--- config.mk ---
export PLATFORM = ihp-sg13g2
export DESIGN_NAME = frequency_divider_prog_flat
export DESIGN_NICKNAME = d
export VERILOG_FILES = /design/src/rtl/frequency_divider_prog_pkg.sv /design/src/rtl/frequency_divider_prog_if.sv /design/src/rtl/frequency_divider_prog_channel.sv /design/src/rtl/frequency_divider_prog.sv /design/src/flat_wrapper.sv
export SDC_FILE = /design/constraint.sdc
export NUM_CORES = 1
export LEC_CHECK = 0
export ABC_AREA = 1
export BUFFER_PORTS_ARGS = -buffer_cell sg13g2_buf_2
export CELL_PAD_IN_SITES_DETAIL_PLACEMENT = 1
export CELL_PAD_IN_SITES_GLOBAL_PLACEMENT = 1
export CORE_AREA = 20 20 254 257
export CTS_CLUSTER_DIAMETER = 40
export DETAILED_ROUTE_END_ITERATION = 8
export DIE_AREA = 0 0 274 277
export HOLD_SLACK_MARGIN = 0.05
export PLACE_DENSITY_LB_ADDON = 0.1
export SYNTH_ARGS = -nofsm -noshare
export SYNTH_HDL_FRONTEND = slang
export SYNTH_SLANG_ARGS = --single-unit
--- constraint.sdc ---
create_clock -name CP -period 2.9 [get_ports CP]
set_clock_uncertainty 0.2 [all_clocks]
set_input_delay 0.58 -clock CP [delete_from_list [all_inputs] [get_ports CP]]
set_output_delay 0.58 -clock CP [all_outputs]
set_load 0.05 [all_outputs]
--- src/rtl/frequency_divider_prog_pkg.sv ---
// Shared definitions for the programmable multi-channel frequency divider.
package fd_pkg;

  localparam int FD_CW_DEF  = 16;
  localparam int FD_DIV_DEF = 50;

  // Channel-select width; a single channel still needs a one-bit select.
  function automatic int fd_chw(input int n);
    return (n <= 1) ? 1 : $clog2(n);
  endfunction

  // Per-channel state record at the default counter width.
  typedef struct packed {
    logic [FD_CW_DEF-1:0] cnt;
    logic [FD_CW_DEF-1:0] div;
    logic                 casc;
    logic [FD_CW_DEF-1:0] shadow;
    logic                 shcasc;
    logic                 pend;
  } fd_ch_state_t;

endpackage

--- src/rtl/frequency_divider_prog_if.sv ---
// Ratio write bus: one-cycle strobe with registered accept/reject pulses.
interface frequency_divider_prog_if #(
  parameter int N_CH = 4,
  parameter int CW   = fd_pkg::FD_CW_DEF,
  parameter int CHW  = fd_pkg::fd_chw(N_CH)
);
  logic           WR_EN;
  logic [CHW-1:0] WR_CH;
  logic [CW-1:0]  WR_DIV;
  logic           WR_CASC;
  logic           WR_ACK;
  logic           WR_ERR;

  modport master (output WR_EN, WR_CH, WR_DIV, WR_CASC, input WR_ACK, WR_ERR);
  modport slave  (input WR_EN, WR_CH, WR_DIV, WR_CASC, output WR_ACK, WR_ERR);
endinterface

--- src/rtl/frequency_divider_prog_channel.sv ---
// One divider channel: wrap counter, shadowed ratio reload, TICK and SQW registers.
module fd_channel import fd_pkg::*; #(
  parameter int          CW       = FD_CW_DEF,
  parameter logic [CW-1:0] DEF_DIV = CW'(FD_DIV_DEF),
  parameter bit          DEF_CASC = 1'b0
) (
  input  logic          CP,
  input  logic          nCR,
  input  logic          i_adv,
  input  logic          i_ld,
  input  logic [CW-1:0] i_ld_div,
  input  logic          i_ld_casc,
  input  logic          i_sync,
  output logic          o_tick,
  output logic          o_sqw,
  output logic          o_pend,
  output logic          o_casc
);
  logic [CW-1:0] r_cnt, r_div, r_shadow;
  logic          r_casc, r_shcasc, r_pend, r_tick, r_sqw;
  logic          w_term;
  logic [CW-1:0] w_cnt_nxt, w_hi;

  // >= rather than == so the wrap is still found if the count ever exceeds the ratio.
  assign w_term    = i_adv & (r_cnt >= (r_div - CW'(1)));
  assign w_cnt_nxt = w_term ? '0 : (r_cnt + CW'(1));
  assign w_hi      = r_div - (r_div >> 1);

  // Counter, reload and output registers; SYNC overrides counting for one cycle.
  always_ff @(posedge CP or negedge nCR) begin
    if (!nCR) begin
      r_cnt    <= '0;
      r_div    <= DEF_DIV;
      r_casc   <= DEF_CASC;
      r_shadow <= DEF_DIV;
      r_shcasc <= DEF_CASC;
      r_pend   <= 1'b0;
      r_tick   <= 1'b0;
      r_sqw    <= 1'b0;
    end else if (i_sync) begin
      r_cnt  <= '0;
      r_tick <= 1'b0;
      r_sqw  <= 1'b0;
      r_pend <= 1'b0;
      if (i_ld) begin
        r_div    <= i_ld_div;
        r_casc   <= i_ld_casc;
        r_shadow <= i_ld_div;
        r_shcasc <= i_ld_casc;
      end else if (r_pend) begin
        r_div  <= r_shadow;
        r_casc <= r_shcasc;
      end
    end else begin
      r_tick <= w_term;
      if (i_adv) begin
        r_cnt <= w_cnt_nxt;
        r_sqw <= (w_cnt_nxt < w_hi);
      end
      if (i_ld) begin
        r_shadow <= i_ld_div;
        r_shcasc <= i_ld_casc;
        if (w_term) begin
          r_div  <= i_ld_div;
          r_casc <= i_ld_casc;
          r_pend <= 1'b0;
        end else begin
          r_pend <= 1'b1;
        end
      end else if (w_term && r_pend) begin
        r_div  <= r_shadow;
        r_casc <= r_shcasc;
        r_pend <= 1'b0;
      end
    end
  end

  assign o_tick = r_tick;
  assign o_sqw  = r_sqw;
  assign o_pend = r_pend;
  assign o_casc = r_casc;
endmodule

--- src/rtl/frequency_divider_prog.sv ---
// Programmable multi-channel divider: write decode, handshake pulses and cascade wiring.
module frequency_divider_prog import fd_pkg::*; #(
  parameter int              N_CH     = 4,
  parameter int              CW       = FD_CW_DEF,
  parameter int              DEF_DIV  = FD_DIV_DEF,
  parameter logic [N_CH-1:0] DEF_CASC = '0
) (
  input  logic                     CP,
  input  logic                     nCR,
  input  logic                     CE,
  input  logic                     SYNC,
  frequency_divider_prog_if.slave  bus,
  output logic [N_CH-1:0]          PEND,
  output logic [N_CH-1:0]          TICK,
  output logic [N_CH-1:0]          SQW
);
  localparam int CHW = fd_chw(N_CH);

  logic            w_wr_ok;
  logic [N_CH-1:0] w_adv, w_casc, w_parent;
  logic            r_ack, r_err;

  assign w_wr_ok = bus.WR_EN & (bus.WR_DIV != '0) & (32'(bus.WR_CH) < 32'(N_CH));

  // Accept/reject pulses are decided in the strobe cycle and shown one cycle later.
  always_ff @(posedge CP or negedge nCR) begin
    if (!nCR) begin
      r_ack <= 1'b0;
      r_err <= 1'b0;
    end else begin
      r_ack <= w_wr_ok;
      r_err <= bus.WR_EN & ~w_wr_ok;
    end
  end

  assign bus.WR_ACK = r_ack;
  assign bus.WR_ERR = r_err;

  for (genvar g = 0; g < N_CH; g++) begin : g_ch
    logic w_ld, w_ld_casc;

    assign w_ld = w_wr_ok & (bus.WR_CH == CHW'(g));

    // Channel 0 has no parent, so its cascade select is pinned low.
    if (g == 0) begin : g_root
      assign w_parent[g] = 1'b0;
      assign w_ld_casc   = 1'b0;
    end else begin : g_casc
      assign w_parent[g] = TICK[g-1];
      assign w_ld_casc   = bus.WR_CASC;
    end

    assign w_adv[g] = CE & (w_casc[g] ? w_parent[g] : 1'b1);

    fd_channel #(
      .CW       (CW),
      .DEF_DIV  (CW'(DEF_DIV)),
      .DEF_CASC ((g == 0) ? 1'b0 : DEF_CASC[g])
    ) u_ch (
      .CP        (CP),
      .nCR       (nCR),
      .i_adv     (w_adv[g]),
      .i_ld      (w_ld),
      .i_ld_div  (bus.WR_DIV),
      .i_ld_casc (w_ld_casc),
      .i_sync    (SYNC),
      .o_tick    (TICK[g]),
      .o_sqw     (SQW[g]),
      .o_pend    (PEND[g]),
      .o_casc    (w_casc[g])
    );
  end
endmodule

--- src/flat_wrapper.sv ---
// flat-port wrapper written by rule: the top's interface ports become plain ports
module frequency_divider_prog_flat import fd_pkg::*;
#(
  parameter int              N_CH     = 4,
  parameter int              CW       = FD_CW_DEF,
  parameter int              DEF_DIV  = FD_DIV_DEF,
  parameter logic [N_CH-1:0] DEF_CASC = '0
)
  (CP, nCR, CE, SYNC, PEND, TICK, SQW, bus_WR_EN, bus_WR_CH, bus_WR_DIV, bus_WR_CASC, bus_WR_ACK, bus_WR_ERR);
  frequency_divider_prog_if #(.N_CH(N_CH), .CW(CW)) bus_i ();
  input  logic CP;
  input  logic nCR;
  input  logic CE;
  input  logic SYNC;
  output logic [N_CH-1:0] PEND;
  output logic [N_CH-1:0] TICK;
  output logic [N_CH-1:0] SQW;
  input wire logic [$bits(bus_i.WR_EN)-1:0] bus_WR_EN;
  input wire logic [$bits(bus_i.WR_CH)-1:0] bus_WR_CH;
  input wire logic [$bits(bus_i.WR_DIV)-1:0] bus_WR_DIV;
  input wire logic [$bits(bus_i.WR_CASC)-1:0] bus_WR_CASC;
  output wire logic [$bits(bus_i.WR_ACK)-1:0] bus_WR_ACK;
  output wire logic [$bits(bus_i.WR_ERR)-1:0] bus_WR_ERR;
  assign bus_i.WR_EN = bus_WR_EN;
  assign bus_i.WR_CH = bus_WR_CH;
  assign bus_i.WR_DIV = bus_WR_DIV;
  assign bus_i.WR_CASC = bus_WR_CASC;
  assign bus_WR_ACK = bus_i.WR_ACK;
  assign bus_WR_ERR = bus_i.WR_ERR;
  frequency_divider_prog #(.N_CH(N_CH), .CW(CW), .DEF_DIV(DEF_DIV), .DEF_CASC(DEF_CASC)) u_core (.CP(CP), .nCR(nCR), .CE(CE), .SYNC(SYNC), .bus(bus_i), .PEND(PEND), .TICK(TICK), .SQW(SQW));
endmodule
# ---- After elaboration in Yosys (flattened, before gate mapping)
# Cells that the tools add are included.
dict set report totals {
  elab_cells 188
  inputBits 24
  reg_bits 213
}
dict set report classes {
  magnitude_cmp 8
  n_eq_ne 11
  n_bitwise 15
  mux 91
  addsub 12
  n_reduce_logical 18
}
# operator n
set ops {}
lappend ops {{$mux W16} 36}
lappend ops {{$add A16 B1 Y16 const B} 4}
lappend ops {{$ge A16 B16 Y1} 4}
lappend ops {{$lt A16 B16 Y1} 4}
lappend ops {{$sub A16 B1 Y16 const B} 4}
lappend ops {{$sub A16 B15 Y16} 4}
lappend ops {{$mux W1} 55}
lappend ops {{$reduce_bool A16 Y1} 1}
lappend ops {{$and A1 B1 Y1} 14}
lappend ops {{$ne A3 B1 Y1 const B} 4}
lappend ops {{$ne A3 B2 Y1 const B} 4}
lappend ops {{$reduce_and A3 Y1} 4}
lappend ops {{$reduce_bool A3 Y1} 4}
lappend ops {{$reduce_bool A2 Y1} 4}
lappend ops {{$eq A2 B2 Y1 const B} 2}
lappend ops {{$logic_and A1 B1 Y1} 4}
lappend ops {{$eq A2 B1 Y1 const B} 1}
lappend ops {{$logic_not A2 Y1} 1}
lappend ops {{$not A1 Y1} 1}

# ---- Logic depth before layout (Yosys ltp)
# Gate-level depths: netlist of run 1.
dict set report logic_depth {
  depth_word 7
  depth_mapped 36
}

# ---- By module
# Synthesis of run 1 repeated with hierarchy kept, for this count alone.
dict set report hier_totals {
  hier_cells 1774
  area_unflattened_um2 24424.0
}
# module n_inst cells_per_inst area_per_inst_um2
set modules_own_cells {}
lappend modules_own_cells {{fd_channel at u_core.g_ch[0].u_ch ...} 2 432 5883.7}
lappend modules_own_cells {{fd_channel at u_core.g_ch[3].u_ch} 1 437 6164.9}
lappend modules_own_cells {{fd_channel at u_core.g_ch[1].u_ch} 1 436 6079.9}
lappend modules_own_cells {frequency_divider_prog 1 37 411.9}

# ---- Worst setup path after synthesis of run 1
# OpenSTA, ideal clock, no wires.
dict set report synth_path {
  path_type {reg2reg}
  startpoint {reg u_core.g_ch[1].u_ch.r_div[0]}
  endpoint {reg u_core.g_ch[1].u_ch.r_sqw}
  t_arrival_ns 2.404
  path_slack_ns 0.178
  path_stages_with_launch 28
  required_ns 2.582
  cell_sequence {dfrbpq_1 -> inv_4 -> nand2_2 -> nor2_2 -> nand3_1 -> nor2_2 -> nand2_2 -> nor2_2 -> nand3_1 -> nor4_2 -> nand2_2 -> nor2_2 -> xnor2_1 -> nand2_2 -> a21oi_1 -> nand2_2 -> nand2_2 -> buf_8 -> buf_16 -> nand3b_1 -> xor2_1 -> nand3_1 -> nor4_1 -> nand2_1 -> nand2_1 -> nand2_1 -> nand2_2 -> nand2_2}
}
dict set report synth_between {
  elab_chain_len 7
  word_cells_on_any_way 8
}
# item line
set synth_lines {}
lappend synth_lines {{start, declared} frequency_divider_prog_channel.sv:19} ;# logic [CW-1:0] r_cnt, r_div, r_shadow;
lappend synth_lines {{start signal, assigned} frequency_divider_prog_channel.sv:46} ;# r_div <= i_ld_div;
lappend synth_lines {{start signal, assigned} frequency_divider_prog_channel.sv:51} ;# r_div <= r_shadow;
lappend synth_lines {{start signal, assigned} frequency_divider_prog_channel.sv:64} ;# r_div <= i_ld_div;
lappend synth_lines {{$sub A16 B1 Y16} frequency_divider_prog_channel.sv:25} ;# assign w_term = i_adv & (r_cnt >= (r_div - CW'(1)));
lappend synth_lines {{$ge A16 B16 Y1} frequency_divider_prog_channel.sv:25}
lappend synth_lines {{$and A1 B1 Y1} frequency_divider_prog_channel.sv:25}
lappend synth_lines {{$mux W16} frequency_divider_prog_channel.sv:26} ;# assign w_cnt_nxt = w_term ? '0 : (r_cnt + CW'(1));
lappend synth_lines {{$lt A16 B16 Y1 (*)} frequency_divider_prog_channel.sv:58} ;# r_sqw <= (w_cnt_nxt < w_hi);
lappend synth_lines {{$mux W1 (*)} frequency_divider_prog_channel.sv:56} ;# if (i_adv) begin
lappend synth_lines {{$mux W1 (*)} frequency_divider_prog_channel.sv:40} ;# end else if (i_sync) begin
lappend synth_lines {{end signal, assigned} frequency_divider_prog_channel.sv:58}
lappend synth_lines {{end, declared} frequency_divider_prog_channel.sv:20} ;# logic r_casc, r_shcasc, r_pend, r_tick, r_sqw;
# Mark *: on every way between the ends. The rest lies on a longest branch, timed or not. The select of a mux whose other input is x is not followed.
# A chain may end at the register's enable or synchronous reset.

# ---- Worst setup path after layout of run 1
# Same ends and word-level chain as after synthesis.

==> impl_metrics.ini, run 1 <==
[clock_network]
clk_pin_slew_worst_paths_ns = 0.02
numCtsBuffers = 63
cts_tree = built
cts_buffer_depth = 3
root_buffer = buf_8
clock-sinks = 212
clk_latency_ns = 0.33
cts-htree-levels = 3

[layout]
antenna_cells = 0
stdcell_count = 2126
mostFrequentLayoutCells = nand2_1, o21ai_1, inv_1
final_common_cell = nand2_1
syn_to_final_growth_pct = 23.75
finish.utilization_pct = 54.56
final_nets = 2106
final_area_mm2 = 0.02941
drive_gt1_share_pct = 16.60

[worst_hold_path]
hold_class = reg2reg

[setup_path]
critPathMostFrequentCell = nand2_2
critical-path-max-stage-delay_ns = 0.20
cp_max_fo = 7
crit_slowest_cell = dfrbpq_2
crit_type = reg2reg
worstPathArrival_ns = 2.98
start_kind = flop
cp.required_ns = 2.91
critPathCaptureType = flop

[timing]
worst_slew_pin_slew_ns = 0.4428
grt_setup_unrepaired = true
fmax_ghz = 0.3361
maxSlewViolCount = 0
setup_violations = 1
drv_fanout = 0
worst_slack_ns = -0.07549
hold_viol = 0
holdWs_ns = 0.08675
post-route-period-util_pct = 102.6
min_period_ns = 2.975
relSlewSlack_pct = 82.34

[die]
taps = 0
io_pins = 38
rows = 61
die_area_mm2 = 0.07590
initial_core_util_pct = 44.09
core_area_mm2 = 0.05390
die_h_um = 277
die_w_um = 274

[logic_synthesis]
synthDominantCellAreaShare_pct = 43.70
synthSimpleGateAreaFrac_pct = 28.61
synthTopCellsByArea = dfrbpq_1, nand2_1, o21ai_1, nor2_1, xnor2_1
syn_avg_cell_area_um2 = 13.22
syn_area_mm2 = 0.02377
yosysWarnings = 1
synth_nets = 1821
yosysTopAreaCell = dfrbpq_1
synthXorXnorAreaFrac_pct = 6.475
ys_ff_latch = 212
yosys.cell_types.count = 33
yosysSeqAreaShare_pct = 43.70
synth_comb_area_leader = simple AND/OR/NAND/NOR gates
synthCells = 1797
synthMuxAreaShare_pct = 0
synth_compound_area_share_pct = 12.95

[grt]
antenna_found_initial = 0
grt_pass1_vias = 12740
globalRouteTotalUtil_pct = 9.051
grt_pass1_wl_um = 83110
gr-total-overflow = 0
grt_max_degree = 9

[placement]
gp_congestion = 0.4773
placed_cell_area_mm2 = 0.02470
port_buffers = 37
placedCellCount = 1922
dp_hpwl_um = 40140

[run_status]
violations = negative setup slack
status = finished with violations

[power_and_ir_drop]
seqPwrFrac_pct = 42.2
total_power_mw = 11.05
sw_frac_of_total_pct = 22.28
vdd_ir_drop_max_mv = 6.988
p_clk_share_pct = 44.4
internal-power_mw = 8.585
p_comb_share_pct = 13.5
leakage_nw = 1508
switching_power_mw = 2.462
power.density_mw_per_mm2 = 375.7

[route]
wl_metal3_um = 22310
final_antenna_net_count = 0
avgRoutedWirePerCell_um = 25.47
firstDrtPassIters = 4
routed-via-count = 12310
metal2_length_um = 30990
vias_per_cell = 5.792
route.metal4.wl_um = 843
totalWireLength_um = 54140
drcViolationCount = 0
first_iter_violations = 475

[job]
cap_violations = 0
final timing paths:
check,depth (start not counted),slack [ns],from,end
min,2,0.09,u_core.g_ch[3].u_ch.r_cnt[9],u_core.g_ch[3].u_ch.r_cnt[9]
max,33,-0.08,u_core.g_ch[1].u_ch.r_div[0],u_core.g_ch[1].u_ch.o_sqw
max reg2reg,33,-0.08,u_core.g_ch[1].u_ch.r_div[0],u_core.g_ch[1].u_ch.o_sqw
max in group asynchronous,4,1.40,nCR,u_core.g_ch[3].u_ch.r_shadow[2]
min reg2reg,2,0.09,u_core.g_ch[3].u_ch.r_cnt[9],u_core.g_ch[3].u_ch.r_cnt[9]
min in group asynchronous,2,0.50,nCR,u_core.bus.WR_ERR
sequential cells by signal, summed over array words and instances, names as in the netlist, 3 cells and up:
name,count
u_core.g_ch.u_ch.o_sqw,4
u_core.g_ch.u_ch.o_casc,3
u_core.g_ch.u_ch.r_shadow,64
u_core.g_ch.u_ch.o_pend,4
u_core.g_ch.u_ch.o_tick,4
u_core.g_ch.u_ch.r_cnt,64
u_core.g_ch.u_ch.r_shcasc,3
u_core.g_ch.u_ch.r_div,64
power by group through the flow:
stage                     clock network [mW]  logic (mW)  registers, mW
after floorplan                            0       0.990           4.63
after global placement                     0        1.34           4.67
after detailed placement                   0        1.38           4.68
after CTS                               4.93        1.41           4.65
after global routing                    5.07        1.68           4.69
final                                   4.90        1.49           4.66
critical path, delay by kind of cell (launching register included):
kind	cells	cell delay, ns
flops	1	0.20
buf+inv	7	0.50
xor+xnor	1	0.11
compound gates	1	0.07
simple gates	24	1.78
synthesized netlist by cell type, drive strengths merged:
cell / number
nand3b: 10
nand4: 8
nor2: 219
a221oi: 3
nor3: 36
inv: 230
and2: 13
dfrbpq: 212
buf: 69
xor2: 12
xnor2: 94
o21ai: 230
nand2b: 24
a22oi: 31
nor4: 7
nor2b: 14
nand2: 459
or2: 6
a21oi: 64
nand3: 54
a21o: 2
cell families after synthesis:
| family | after synthesis |
|---|---|
| and+or+nand+nor | 850 |
| AOI/OAI and AO/OA | 330 |
| xor gates and xnor gates | 106 |
| DFF | 212 |
| buffers and inverters | 299 |
routing by layer:
metal   up-vias  share of wire [%]  global-route usage (%)
Metal5        -                  0                       0
Metal4        0                1.6                       0
Metal3      126                 41                   13.88
Metal2     5695                 57                   23.38
Metal1     6493                  -                       -
stage by stage:
step	setup slack [ns]	setup TNS, ns
after floorplan	0.1780	0
after global placement	-0.05399	-0.05496
after detailed placement	-0.1482	-0.4173
after CTS	-0.01832	-0.01832
after global routing	-0.2853	-2.731
final	-0.07549	-0.07549
final cells by class:
cell class / instances / area (µm²)
Multi-Input combinational cell: 1286 / 11800
Clock inverter: 31 / 261.3
Timing Repair Buffer: 289 / 2473
Sequential cell: 212 / 10410
Fill cell: 3760 / 24490
Clock buffer: 78 / 3190
Inverter: 230 / 1281
timing repair:
item,CTS,global route
resized for setup,24,104
setup buffers,29,68
pin swaps,12,53
hold buffers,0,0
endpoints found under the setup margin,4,56
Note: power is estimated with default switching activity, not from simulation.
==> inputs of run 2 (changes only) <==
--- a/config.mk
+++ b/config.mk
@@ -5,15 +5,15 @@
 export SDC_FILE = /design/constraint.sdc
 export NUM_CORES = 1
 export LEC_CHECK = 0
-export ABC_AREA = 1
 export BUFFER_PORTS_ARGS = -buffer_cell sg13g2_buf_2
 export CELL_PAD_IN_SITES_DETAIL_PLACEMENT = 1
 export CELL_PAD_IN_SITES_GLOBAL_PLACEMENT = 1
-export CORE_AREA = 20 20 254 257
+export CORE_AREA = 20 20 291 294
 export CTS_CLUSTER_DIAMETER = 40
 export DETAILED_ROUTE_END_ITERATION = 8
-export DIE_AREA = 0 0 274 277
+export DIE_AREA = 0 0 311 314
 export HOLD_SLACK_MARGIN = 0.05
+export MAX_ROUTING_LAYER = Metal4
 export PLACE_DENSITY_LB_ADDON = 0.1
 export SYNTH_ARGS = -nofsm -noshare
 export SYNTH_HDL_FRONTEND = slang
==> run 2 against run 1 <==
The run now ends clean. Sequential power grew 4%. Wire length grew 45%. Clock power grew 2%. Largest power group unchanged. Area after synthesis grew 37%. Hold slack gained 0.0052 ns. Largest cell class unchanged. Non-clock buffer count grew 27. Critical endpoint is now u_core.g_ch[1].u_ch.r_div[14]. Synthesized cell count grew 39%. Core utilization shrank 6.0 points. Global-route usage grew 5.3 points. Highest routed layer unchanged.
==> impl_metrics.ini, run 2 <==
[timing]
hold_viol = 0
relSlewSlack_pct = 77.86
fmax_ghz = 0.3682
maxSlewViolCount = 0
holdWs_ns = 0.09199
worst_slew_pin_slew_ns = 0.5552
worst_slack_ns = 0.1843
min_period_ns = 2.716
post-route-period-util_pct = 93.65
grt_setup_unrepaired = false
tns_ns = 0
setup_violations = 0
drv_fanout = 0

[setup_path]
cp.required_ns = 2.91
reg2reg_from = u_core.g_ch[1].u_ch.r_div[8]
critical-path-max-stage-delay_ns = 0.25
cp_num_buf_inv = 3
cp_max_fo = 8
critPathCaptureType = flop
crit_slowest_cell = nor4_2
crit_start = u_core.g_ch[1].u_ch.r_div[8]
critPathMostFrequentCell = nor2_2
crit_family = simple AND/OR/NAND/NOR gates
crit_chain = nor4_2 -> and2_1 -> nand3b_1 -> buf_1 -> mux2_1 -> o21ai_1 -> or4_1 -> a21o_1 -> nor2_2 -> nor2_2 -> nor2_2 -> buf_8 -> buf_1 -> nand2_1 -> o21ai_1
worstPathArrival_ns = 2.73
start_kind = flop
crit_type = reg2reg
rrSetupSlack_ns = 0.18

[route]
drcViolationCount = 0
route.metal4.wl_um = 1433
wl_metal3_um = 35290
avgRoutedWirePerCell_um = 30.77
routed-via-count = 17520
vias_per_cell = 6.861
metal2_length_um = 41860
first_iter_violations = 843
totalWireLength_um = 78590
firstDrtPassIters = 5
final_antenna_net_count = 0

[die]
rows = 71
initial_core_util_pct = 44.97
die_area_mm2 = 0.09765
die_w_um = 311
die_h_um = 314
io_pins = 38
core_area_mm2 = 0.07266
taps = 0

[layout]
fill_cells = 5153
final_common_cell = o21ai_1
syn_to_final_growth_pct = 7.974
reg_top3 = u_core.g_ch.u_ch.r_cnt x64, u_core.g_ch.u_ch.r_div x64, u_core.g_ch.u_ch.r_shadow x64
mostFrequentLayoutCells = o21ai_1, buf_1, nor2_1
antenna_cells = 0
drive_gt1_share_pct = 7.361
final_nets = 2538

[logic_synthesis]
yosysWarnings = 1
synthDominantCellAreaShare_pct = 31.79
yosysTopAreaCell = dfrbpq_1
ys_ff_latch = 212
yosysSeqAreaShare_pct = 31.79
synthTopCellsByCount = o21ai_1, nor2_1, a21oi_1, buf_1, dfrbpq_1
syn_area_mm2 = 0.03267
synthTopCellsByArea = dfrbpq_1, o21ai_1, a21oi_1, mux2_1, nor2_1
synthCells = 2501
yosys.cell_types.count = 36
synth_nets = 2525
syn_avg_cell_area_um2 = 13.06
synth.most_common_cell = o21ai_1
synth-main-ff-cell = dfrbpq_1

[clock_network]
cts-htree-levels = 3
clk_latency_ns = 0.35
cts_buffer_depth = 3
cts_tree = built
root_buffer = buf_8
cts_hold_buf = 0
clk_pin_slew_worst_paths_ns = 0.03
numCtsBuffers = 61
clock-sinks = 212

[power_and_ir_drop]
leakage_nw = 2289
vdd_ir_drop_max_mv = 7.335
total_power_mw = 12.34
power.density_mw_per_mm2 = 349.9

[placement]
preCtsSetupSlack_ns = 0.1336
dp_hpwl_um = 61910
port_buffers = 37
gp_congestion = 0.5742

[grt]
gr-total-overflow = 0
grt_max_degree = 9
grt_pass1_wl_um = 124000
antenna_found_initial = 0
globalRouteTotalUtil_pct = 14.39
grt_pass1_vias = 18220

[job]
cap_violations = 0

[worst_hold_path]
hold_class = reg2reg
holdCritStartpoint = u_core.g_ch[2].u_ch.r_shadow[4]

[run_status]
status = completed
==> run 2: cell types whose count changed in the layout (fill, tap and decap cells not counted), moves of 56 or more <==
| cell | previous run | this run |
|---|---|---|
| mux2_1 | 0 | 101 |
| nand2_1 | 387 | 167 |
| a22oi_1 | 31 | 91 |
| nand2_2 | 72 | 3 |
| inv_1 | 226 | 111 |
| nor3_1 | 17 | 73 |
| a21oi_1 | 57 | 230 |
==> run 2: cells by family after synthesis <==
group | after synthesis | share of synthesized area (%)
AOI/OAI and AO/OA | 696 | 21.18
xor gates and xnor gates | 83 | 3.688
buffers and inverters | 475 | 12.10
DFF | 212 | 31.79
muxes | 101 | 5.609
and+or+nand+nor | 934 | 25.64
==> run 2: metal layers <==
metal	track usage, %	vias up	part of all wire [%]
Metal3	16.70	281	45
Metal4	0.07003	0	1.8
Metal2	25.76	8402	53
Metal5	-	-	0
Metal1	-	8839	-
==> run 2: through the flow <==
step	utilization [%]	cell area, µm²	instances
4_1_cts	48.39	35160	2544
2_1_floorplan	-	32670	2501
6_report	48.56	35280	2554
3_5_place_dp	43.60	31680	2441
5_1_grt	48.56	35280	2554
3_3_place_gp	43.60	31680	2441
==> run 2: worst min-delay path: stages, from the launching register on <==
cell	delay, ns
dfrbpq_1	0.16
nand2_1	0.03
o21ai_1	0.05
==> run 2: final cells by class <==
type | count | area, µm² | share of cell area, %
timing repair buffer | 316 | 2437 | 6.907
clock inverter | 21 | 157.9 | 0.4474
multi-input combinational | 1814 | 18370 | 52.08
inverter | 109 | 598.8 | 1.697
clock buffer | 82 | 3328 | 9.432
sequential | 212 | 10390 | 29.44
==> run 2: timing repair <==
item	4_1_cts	5_1_grt
hold endpoints to repair	0	0
endpoints found under the setup margin	0	52
resized for setup	0	6
setup buffers	0	10
==> run 2: final timing paths <==
path	to	cells past startpoint
setup / recovery	u_core.g_ch[1].u_ch.r_div[14]	15
hold / removal	u_core.g_ch[2].u_ch.r_shadow[4]	2
setup reg to reg	u_core.g_ch[1].u_ch.r_div[14]	15
hold reg to reg	u_core.g_ch[2].u_ch.r_shadow[4]	2
max in group asynchronous	u_core.g_ch[2].u_ch.r_cnt[5]	4
min in group asynchronous	u_core.g_ch[2].u_ch.r_shadow[8]	2
==> run 2: power by group <==
part	internal, mW	switching, mW
Combinational	0.930	1.54
Sequential	4.57	0.290
Clock	3.66	1.34
Total	9.16	3.18
==> inputs of run 3 (changes only) <==
--- a/config.mk
+++ b/config.mk
@@ -15,6 +15,7 @@
 export HOLD_SLACK_MARGIN = 0.05
 export MAX_ROUTING_LAYER = Metal4
 export PLACE_DENSITY_LB_ADDON = 0.1
+export RECOVER_POWER = 50
 export SYNTH_ARGS = -nofsm -noshare
 export SYNTH_HDL_FRONTEND = slang
 export SYNTH_SLANG_ARGS = --single-unit
==> run 3 against run 2 <==
Design area about the same. Via count about the same. Die area is the same. Total power about the same. Combinational power about the same. Critical endpoint unchanged. Largest cell class unchanged. Highest routed layer unchanged.
==> impl_metrics.ini, run 3 (synthesis gave the netlist of run 2 again) <==
[layout]
syn_to_final_growth_pct = 7.897
drive_gt1_share_pct = 6.813
stdcell_count = 2554
reg_top3 = u_core.g_ch.u_ch.r_cnt x64, u_core.g_ch.u_ch.r_div x64, u_core.g_ch.u_ch.r_shadow x64
mostFrequentLayoutCells = o21ai_1, buf_1, nor2_1
antenna_cells = 0
final_common_cell = o21ai_1
final_nets = 2538

[die]
core_area_mm2 = 0.07266
taps = 0
die_w_um = 311
die_h_um = 314
rows = 71
die_area_mm2 = 0.09765
io_pins = 38
initial_core_util_pct = 44.97

[route]
avgRoutedWirePerCell_um = 30.77
routed-via-count = 17540
first_iter_violations = 839
final_antenna_net_count = 0
totalWireLength_um = 78590
route.metal4.wl_um = 1438
firstDrtPassIters = 5
vias_per_cell = 6.867
drcViolationCount = 0
metal2_length_um = 41820
wl_metal3_um = 35330
top_layer = Metal4

[grt]
grt_pass1_vias = 18220
grt_pass1_wl_um = 124000
globalRouteTotalUtil_pct = 14.39
grt_max_degree = 9
gr-total-overflow = 0
antenna_found_initial = 0

[clock_network]
cts_tree = built
numCtsBuffers = 61
cts-htree-levels = 3
cts_hold_buf = 0
cts_buffer_depth = 3
clk_latency_ns = 0.35
clk_pin_slew_worst_paths_ns = 0.03
clock-sinks = 212
root_buffer = buf_8

[setup_path]
crit_type = reg2reg
critPathCaptureType = flop
cp_max_fo = 8
start_kind = flop
cp.required_ns = 2.91
worstPathArrival_ns = 2.72

[timing]
grt_setup_unrepaired = false
hold_viol = 0
drv_fanout = 0
relSlewSlack_pct = 78.43
maxSlewViolCount = 0
worst_slew_pin_slew_ns = 0.5408
min_period_ns = 2.712
fmax_ghz = 0.3687
post-route-period-util_pct = 93.51
setup_violations = 0
tns_ns = 0
holdWs_ns = 0.09215

[power_and_ir_drop]
total_power_mw = 12.34
power.density_mw_per_mm2 = 350.1
leakage_nw = 2289
vdd_ir_drop_max_mv = 7.333

[placement]
dp_hpwl_um = 61910
gp_congestion = 0.5742
port_buffers = 37
placedCellCount = 2441

[job]
cap_violations = 0

[run_status]
status = completed

[worst_hold_path]
hold_class = reg2reg
run 3: changes by cell type in the layout (fill, tap and decap cells not counted):
cell   delta
buf_1    +14
buf_2    -14
run 3: per-layer routing:
layer,vias to the layer above,track usage (%)
Metal4,0,0.07003
Metal5,-,-
Metal1,8840,-
Metal2,8411,25.76
Metal3,288,16.70
run 3: report_power, final:
group          switching [mW]  total [mW]  internal [mW]
Sequential              0.290        4.86           4.57
Combinational            1.54        2.47          0.926
Clock                    1.35        5.01           3.66
Total                    3.18        12.3           9.16
run 3: cell type report:
| cell class | count | area, µm² |
|---|---|---|
| timing repair buffer | 316 | 2411 |
| multi-input combinational | 1814 | 18370 |
| clock inverter | 21 | 157.9 |
| clock buffer | 82 | 3328 |
| inverter | 109 | 598.8 |
| fill | 5154 | 37400 |
| sequential | 212 | 10390 |
run 3: critical path, stage by stage, from the launching register on:
cell,delay (ns)
dfrbpq_1,0.24
nor4_2,0.25
and2_1,0.20
nand3b_1,0.19
buf_1,0.12
mux2_1,0.14
o21ai_1,0.10
or4_1,0.24
a21o_1,0.14
nor2_2,0.16
nor2_2,0.06
nor2_2,0.17
buf_8,0.14
buf_1,0.10
nand2_1,0.07
o21ai_1,0.05
run 3: path summary, 6_finish.rpt:
kind | start | end | slack (ns) | cells past startpoint
max reg2reg | u_core.g_ch[1].u_ch.r_div[8] | u_core.g_ch[1].u_ch.r_div[14] | 0.19 | 15
min in group asynchronous | nCR | u_core.g_ch[2].u_ch.r_shadow[9] | 0.70 | 2
max in group asynchronous | nCR | u_core.g_ch[2].u_ch.r_cnt[8] | 1.17 | 4
min reg2reg | u_core.g_ch[2].u_ch.r_shadow[4] | u_core.g_ch[2].u_ch.r_shadow[4] | 0.09 | 2
min | u_core.g_ch[2].u_ch.r_shadow[4] | u_core.g_ch[2].u_ch.r_shadow[4] | 0.09 | 2
max | u_core.g_ch[1].u_ch.r_div[8] | u_core.g_ch[1].u_ch.r_div[14] | 0.19 | 15
run 3: stage by stage:
step / area [µm²] / util, % / setup WS, ns
floorplan: 32670 / - / 0.5545
global placement: 31680 / 43.60 / 0.2278
detailed placement: 31680 / 43.60 / 0.1336
CTS: 35160 / 48.39 / 0.08675
global route: 35250 / 48.52 / 0.007046
finish: 35250 / 48.52 / 0.1881
run 3: repair_timing:
item,CTS,global route
resized for setup,0,6
setup buffers,0,10
setup endpoints to repair,0,52
